`src/rtl/lfsr_pkg.sv`:
```
// ============================================================================
// Module   : lfsr_pkg
// Brief    : Shared constants for lfsr_generator: default seed and
//            maximal-length Fibonacci tap masks for widths 3..32.
// Revision : 1.0
// ============================================================================
`default_nettype none

package lfsr_pkg;

  localparam logic [31:0] c_default_seed = 32'd1;
  localparam int          c_min_width    = 3;
  localparam int          c_max_width    = 32;

  // Taps are given as 1-based polynomial exponents; zero means unused.
  function automatic logic [31:0] tap_mask(input int a, input int b, input int c, input int d);
    logic [31:0] m;
    m = '0;
    if (a > 0) m = m | (32'd1 << (a - 1));
    if (b > 0) m = m | (32'd1 << (b - 1));
    if (c > 0) m = m | (32'd1 << (c - 1));
    if (d > 0) m = m | (32'd1 << (d - 1));
    return m;
  endfunction

  function automatic logic [31:0] default_taps(input int width);
    case (width)
      3:       return tap_mask(3, 2, 0, 0);
      4:       return tap_mask(4, 3, 0, 0);
      5:       return tap_mask(5, 3, 0, 0);
      6:       return tap_mask(6, 5, 0, 0);
      7:       return tap_mask(7, 6, 0, 0);
      8:       return tap_mask(8, 6, 5, 4);
      9:       return tap_mask(9, 5, 0, 0);
      10:      return tap_mask(10, 7, 0, 0);
      11:      return tap_mask(11, 9, 0, 0);
      12:      return tap_mask(12, 6, 4, 1);
      13:      return tap_mask(13, 4, 3, 1);
      14:      return tap_mask(14, 5, 3, 1);
      15:      return tap_mask(15, 14, 0, 0);
      16:      return tap_mask(16, 15, 13, 4);
      17:      return tap_mask(17, 14, 0, 0);
      18:      return tap_mask(18, 11, 0, 0);
      19:      return tap_mask(19, 6, 2, 1);
      20:      return tap_mask(20, 17, 0, 0);
      21:      return tap_mask(21, 19, 0, 0);
      22:      return tap_mask(22, 21, 0, 0);
      23:      return tap_mask(23, 18, 0, 0);
      24:      return tap_mask(24, 23, 22, 17);
      25:      return tap_mask(25, 22, 0, 0);
      26:      return tap_mask(26, 6, 2, 1);
      27:      return tap_mask(27, 5, 2, 1);
      28:      return tap_mask(28, 25, 0, 0);
      29:      return tap_mask(29, 27, 0, 0);
      30:      return tap_mask(30, 6, 4, 1);
      31:      return tap_mask(31, 28, 0, 0);
      32:      return tap_mask(32, 22, 2, 1);
      default: return '0;
    endcase
  endfunction

endpackage

`default_nettype wire

```
`src/rtl/lfsr_step.sv`:
```
// ============================================================================
// Module   : lfsr_step
// Brief    : One combinational Fibonacci LFSR step (XOR taps, shift left).
// Revision : 1.0
// ============================================================================
`default_nettype none

module lfsr_step #(
  parameter int              WIDTH = 5,
  parameter logic [WIDTH-1:0] TAPS = '0
) (
  input  logic [WIDTH-1:0] i_state,
  output logic [WIDTH-1:0] o_state
);

  logic w_fb;

  assign w_fb    = ^(i_state & TAPS);
  assign o_state = {i_state[WIDTH-2:0], w_fb};

endmodule

`default_nettype wire

```
`src/rtl/lfsr_generator.sv`:
```
// ============================================================================
// Module   : lfsr_generator
// Brief    : Multi-step Fibonacci LFSR with runtime seed load, lock-up
//            recovery, wrap detection and a saturating step counter.
// Revision : 1.0
// ============================================================================
`default_nettype none

module lfsr_generator
  import lfsr_pkg::*;
#(
  parameter int               WIDTH = 5,
  parameter logic [WIDTH-1:0] TAPS  = WIDTH'(default_taps(WIDTH)),
  parameter logic [WIDTH-1:0] SEED  = WIDTH'(c_default_seed),
  parameter int               STEPS = 1
) (
  input  logic             clk,
  input  logic             reset,
  input  logic             en,
  input  logic             load,
  input  logic [WIDTH-1:0] seed_in,
  output logic [WIDTH-1:0] lfsr,
  output logic             bit_out,
  output logic             wrap,
  output logic [WIDTH:0]   step_cnt
);

  if (WIDTH < c_min_width || WIDTH > c_max_width) begin : g_bad_width
    $error("lfsr_generator: WIDTH=%0d outside 3..32", WIDTH);
  end

  if (STEPS < 1 || STEPS > WIDTH) begin : g_bad_steps
    $error("lfsr_generator: STEPS=%0d outside 1..WIDTH", STEPS);
  end

  logic [WIDTH-1:0] r_lfsr;
  logic [WIDTH-1:0] r_seed;
  logic [WIDTH:0]   r_cnt;
  logic             r_wrap;

  logic [WIDTH-1:0] w_chain [0:STEPS];
  logic [WIDTH-1:0] w_next;
  logic [WIDTH-1:0] w_load_val;
  logic [WIDTH:0]   w_cnt_inc;

  assign w_chain[0] = r_lfsr;

  for (genvar gi = 0; gi < STEPS; gi++) begin : g_step
    lfsr_step #(
      .WIDTH (WIDTH),
      .TAPS  (TAPS)
    ) u_step (
      .i_state (w_chain[gi]),
      .o_state (w_chain[gi+1])
    );
  end

  assign w_next = w_chain[STEPS];

  // A zero seed would lock the register, so it is replaced by SEED.
  assign w_load_val = (seed_in == '0) ? SEED : seed_in;
  assign w_cnt_inc  = (r_cnt == '1) ? r_cnt : r_cnt + {{WIDTH{1'b0}}, 1'b1};

  always_ff @(posedge clk) begin
    if (reset) begin
      r_lfsr <= SEED;
      r_seed <= SEED;
      r_cnt  <= '0;
      r_wrap <= 1'b0;
    end else if (load) begin
      r_lfsr <= w_load_val;
      r_seed <= w_load_val;
      r_cnt  <= '0;
      r_wrap <= 1'b0;
    end else if (en) begin
      if (r_lfsr == '0) begin
        // Recovery from lock-up is not a wrap, even though it lands on the seed.
        r_lfsr <= r_seed;
        r_cnt  <= w_cnt_inc;
        r_wrap <= 1'b0;
      end else if (w_next == r_seed) begin
        r_lfsr <= w_next;
        r_cnt  <= '0;
        r_wrap <= 1'b1;
      end else begin
        r_lfsr <= w_next;
        r_cnt  <= w_cnt_inc;
        r_wrap <= 1'b0;
      end
    end else begin
      r_wrap <= 1'b0;
    end
  end

  assign lfsr     = r_lfsr;
  assign bit_out  = r_lfsr[WIDTH-1];
  assign wrap     = r_wrap;
  assign step_cnt = r_cnt;

endmodule

`default_nettype wire

```
`config.mk`:
```
export PLATFORM = ihp-sg13g2
export DESIGN_NAME = lfsr_generator
export DESIGN_NICKNAME = d
export VERILOG_FILES = /design/src/rtl/lfsr_pkg.sv /design/src/rtl/lfsr_step.sv /design/src/rtl/lfsr_generator.sv
export SDC_FILE = /design/constraint.sdc
export NUM_CORES = 1
export LEC_CHECK = 0
export BUFFER_PORTS_ARGS = -buffer_cell sg13g2_buf_4
export CAP_MARGIN = 20
export CORE_ASPECT_RATIO = 0.8
export CORE_MARGIN = 30
export CORE_UTILIZATION = 30
export DETAILED_ROUTE_END_ITERATION = 7
export PLACE_DENSITY_LB_ADDON = 0.05
export SYNTH_ARGS = -nofsm -noshare
export SYNTH_HDL_FRONTEND = slang
export SYNTH_SLANG_ARGS = --single-unit
export TNS_END_PERCENT = 20
```
`constraint.sdc`:
```
create_clock -name clk -period 1.8 [get_ports clk]
set_clock_uncertainty 0.1 [all_clocks]
set_input_delay 0.09 -clock clk [delete_from_list [all_inputs] [get_ports clk]]
set_output_delay 0.09 -clock clk [all_outputs]
set_load 0.1 [all_outputs]
```
Word level (Yosys, flattened, before mapping)
Cells that the tools add are included.
{ "word_totals": {"input_bits": 9, "out_inout_bits": 13, "register_bits": 17, "word_cells": 22} }
{ "classes": {"n_mux": 8, "n_addsub": 1, "bitwise": 1, "reduce_logical": 6, "n_eq_ne": 2} }
{ "ops": {"columns": ["operator", "count"], "rows": [
  ["5-bit 2-to-1 mux", 4],
  ["6-bit 2-to-1 mux", 3],
  ["5-bit zero test", 2],
  ["6-bit by 1-bit adder with 6-bit output (second input constant)", 1],
  ["6-bit == test (second input constant)", 1],
  ["5-bit == test", 1],
  ["5-bit parity", 1],
  ["4-bit OR reduction", 1],
  ["2-bit nonzero test", 1],
  ["2-bit OR reduction", 1],
  ["1-bit 2-to-1 mux", 1],
  ["1-bit NOT", 1]
]} }

Depth between registers and ports, before layout
{ "logic_depth": {"word_depth": 4, "ltp_mapped": 5, "ltp_nobuf": 4} }

Hierarchy
From an unflattened synthesis, not the netlist that was laid out.
{ "unflattened": {"cells_unflattened": 120, "hier_area_um2": 1865.2} }
{ "modules_own_cells": {"columns": ["mod", "seq_area_each_um2", "cells_per_inst", "instances", "area_per_inst_um2"], "rows": [
  ["lfsr_generator", 832.8, 114, 1, 1814.4],
  ["lfsr_step", 0.0, 6, 1, 50.8]
]} }

Least setup slack after synthesis
OpenSTA, ideal clock, no wires.
{ "synth_path": {"kind": "reg2reg", "startpoint": "register r_lfsr[4] (netlist: lfsr[4])", "endpoint": "register r_cnt[0] (netlist: step_cnt[0])", "synth_period_minus_slack_ns": 1.359, "path_stages_with_launch": 6, "setup_slack_ns": 0.441, "t_required_ns": 1.569, "setup_ns": 0.131, "path_buffers": 1, "arrival_time_ns": 1.129, "cell_sequence": "dfrbpq_1 > xnor2_1 > a221oi_1 > and4_1 > buf_8 > nor4_2"} }
{ "synth_between": {"elab_chain_len": 4, "elab_cells_between_ends": 5, "cone_classes": "eq/ne: 1; mux: 2; reduce/logical: 2"} }
{ "synth_rtl": {"columns": ["element", "line", "text"], "rows": [
  ["start: declaration", "lfsr_generator.sv:36", "logic [WIDTH-1:0] r_lfsr;"],
  ["start signal: assignment", "lfsr_generator.sv:71", "r_lfsr <= w_load_val;"],
  ["start signal: assignment", "lfsr_generator.sv:78", "r_lfsr <= r_seed;"],
  ["start signal: assignment", "lfsr_generator.sv:82", "r_lfsr <= w_next;"],
  ["5-bit parity", "lfsr_step.sv:18", "assign w_fb = ^(i_state & TAPS);"],
  ["5-bit == test", "lfsr_generator.sv:81", "end else if (w_next == r_seed) begin"],
  ["6-bit 2-to-1 mux", "lfsr_generator.sv:81", null],
  ["6-bit 2-to-1 mux *", "lfsr_generator.sv:76", "if (r_lfsr == '0) begin"],
  ["end signal: assignment", "lfsr_generator.sv:79", "r_cnt <= w_cnt_inc;"],
  ["end signal: assignment", "lfsr_generator.sv:87", "r_cnt <= w_cnt_inc;"],
  ["end: declaration", "lfsr_generator.sv:38", "logic [WIDTH:0] r_cnt;"]
]} }
Every way passes the cells marked *; elsewhere a longest branch is shown, timed or not.
A chain may end at the register's enable or synchronous reset.

Final worst setup path
{ "layout_path": {"startpoint": "register r_lfsr[2] (netlist: lfsr[2])", "endpoint": "register r_cnt[1] (netlist: step_cnt[1])"} }
Same word-level chain as after synthesis.

==> run summary <==
run status -> completed
Core ar. -> 5850 µm²
largest net degree at the start of global routing -> 9
Slew @ Worst Pin -> 247 ps
Post-Syn Area per Cell -> 16.2 µm²
achievable frequency -> 793 MHz
Worst Path Buf+Inv -> 1
max-cap violation count -> 0
number of global-route vias before repair -> 989
RSZ-0062 raised after global routing -> false
# Post-CTS Setup Buffers -> 0
Fin Setup TNS -> 0 ps
Tot GR Track Use -> 0.0308
Clock transition at path regs -> 40 ps
sw power -> 192 µW
Leak Pwr -> 227 nW
total power -> 866 µW
CP peak stage delay -> 310 ps
leading area contributor after synthesis -> dfrbpq_1
CP arrival -> 1220 ps
max_slew headroom -> 0.902
initial antenna violation count -> 0
Hold Path Class -> in2reg
r2r setup slk -> 540 ps
DR iter-0 viols -> 31
Final HPWL DP -> 3310 µm
htree depth -> 2
Final nets -> 167
CP required -> 1760 ps
Post-synth top cells -> 17 x dfrbpq_1, 16 x nand2_1, 16 x o21ai_1
Vias per Instance -> 5.70
routed len/inst -> 26.0 µm
Crit-path slowest cell -> and4_1
CTS Sinks -> 17
min cycle time layout -> 1260 ps
synthesis-to-finish area growth -> 30.3%
cell count after synthesis -> 110
CP endpoint kind -> flip-flop
CP Class -> reg2reg
CTS tree -> built
FF-to-FF End -> step_cnt[1]
number of remaining DRC errors -> 0
Final ANT Viol Nets -> 0
Die Span X -> 146 µm
GRT overflow -> 0
pre-CTS setup slack -> 566 ps
reg2reg path depth -> 5
num ports -> 22
pins over their fanout limit -> 0
Gate power share -> 0.142
post-synth top area share -> 0.466
Max Root-Sink Buffers -> 2
VDD IR max -> 0.00149 V
Yosys Warn Count -> 1
# fillers -> 386
Initial Util -> 0.305
1st-pass router iterations -> 2
Final Cycle Share -> 0.701
Max Transition Viols Final -> 0
Top delay family on crit path -> simple AND/OR/NAND/NOR gates
Seq pwr share -> 0.623
Die Ht -> 129 µm
Pwr Density -> 372 nW/µm²
register area share after synthesis -> 0.466
first-pass GRT wire length -> 6340 µm
via count -> 906
number of well taps -> 0
Metal3 Wirelength -> 1770 µm
Metal4 wire length -> 5 µm
die area -> 18900 µm²
Clock power frac -> 0.235
Synth Flop Type -> dfrbpq_1
root buffer cell -> buf_4
count leader, synth -> dfrbpq_1
cell row count -> 18
synth unique cells -> 23
Internal Power -> 674 µW
type of origin of the critical path -> flip-flop
cell area after synthesis -> 1790 µm²
worst skew pair latency -> 190 ps
CP endpoint -> step_cnt[1]
Metal2 wire length -> 2360 µm
CTS buffer count -> 5
Crit. Startpoint -> lfsr[2]
share of layout cells above drive strength 1 -> 0.208
Reg2Reg Launch Point -> lfsr[2]
final worst slack -> 538 ps
Fin. Hold Viols -> 0
switch share -> 0.222
CP max FO -> 7
Critical Path, Cell by Cell -> buf_1 > or2_1 > o21ai_1 > and4_1 > nor4_2
#FFs+latches synth -> 17
Inserted Diodes -> 0
Synth area leaders -> dfrbpq_1 47%, nor4_2 8.5%, o21ai_1 8.1%
Final Setup Violations -> 0
Critical Path Stages -> 5
I/O Buffers -> 21
GPL Wtd Cong -> 0.491
final WL -> 4140 µm
==> layout make-up <==
cell class	instances	area (µm²)	share of cell area
repair buffers	31	396	0.170
clock buffers	5	72.6	0.0312
clock inverters	3	16.3	0.00702
multi-input cells	81	858	0.369
flip-flops and latches	17	833	0.358
inverters	5	27.2	0.0117
tie cells	17	123	0.0530
==> cells by family after synthesis <==
kind of cell / synth area share
AOI/OAI and AO/OA: 0.168
xor gates and xnor gates: 0.0325
buffers and inverters: 0.0488
DFF: 0.466
other: 0.00407
and+or+nand+nor: 0.280
==> per-stage QoR <==
step | hold slack (ps) | utilization | instance area, µm² | cells
floorplan | 48.8 | - | 1900 | 126
global placement | 148 | 0.377 | 2200 | 149
detailed placement | 148 | 0.377 | 2200 | 149
CTS | 0.472 | 0.398 | 2330 | 159
global route | 3.44 | 0.398 | 2330 | 159
finish | 4.22 | 0.398 | 2330 | 159
==> repair_timing <==
item	4_1_cts	5_1_grt
endpoints found under the hold margin	5	0
setup endpoints to repair	0	0
hold buffers	2	0
resized for setup	0	0
==> cells in the final DEF (no fill, tap or decap), drive strengths merged <==
master	instances
a21oi	9
a221oi	5
and2	2
and3	1
and4	2
buf	34
dfrbpq	17
dlygate4sd3	2
inv	8
nand2	16
nand2b	3
nand3	2
nand4	2
nor2	4
nor2b	1
nor3	2
nor4	9
o21ai	16
or2	3
tiehi	17
xnor2	1
xor2	3
==> state kept, by name, summed over array words and instances, names as in the netlist <==
register,count
wrap,1
r_seed,5
lfsr,5
step_cnt,6
==> tightest hold or removal path: cells and delay by family <==
| kind | cells | cell delay, ps |
|---|---|---|
| compound gates | 1 | 60 |
| buf+inv | 1 | 60 |
| simple gates | 1 | 50 |
==> power by group through the flow <==
stage,Clock (mW),Combinational [mW],Sequential [mW]
2_1_floorplan,0,0.0486,0.574
3_3_place_gp,0,0.120,0.545
3_5_place_dp,0,0.121,0.545
4_1_cts,0.212,0.124,0.539
5_1_grt,0.226,0.133,0.541
6_report,0.204,0.123,0.539
==> layer usage <==
metal | part of all wire | GRT usage | vias to the layer above
Metal5 | 0 | 0 | -
Metal1 | - | - | 486
Metal3 | 0.43 | 0.0488 | 4
Metal4 | 0.0012 | 0 | 0
Metal2 | 0.57 | 0.0782 | 416
==> how the worst min path moves through the flow <==
stage,from,end,cells past startpoint
6_report,seed_in[1],r_seed[1],3
5_1_grt,seed_in[1],r_seed[1],3
4_1_cts,seed_in[1],r_seed[1],3
3_5_place_dp,reset,step_cnt[0],2
3_3_place_gp,reset,step_cnt[0],2
2_1_floorplan,reset,step_cnt[0],1
No activity file was read; power rests on OpenSTA's default activity.
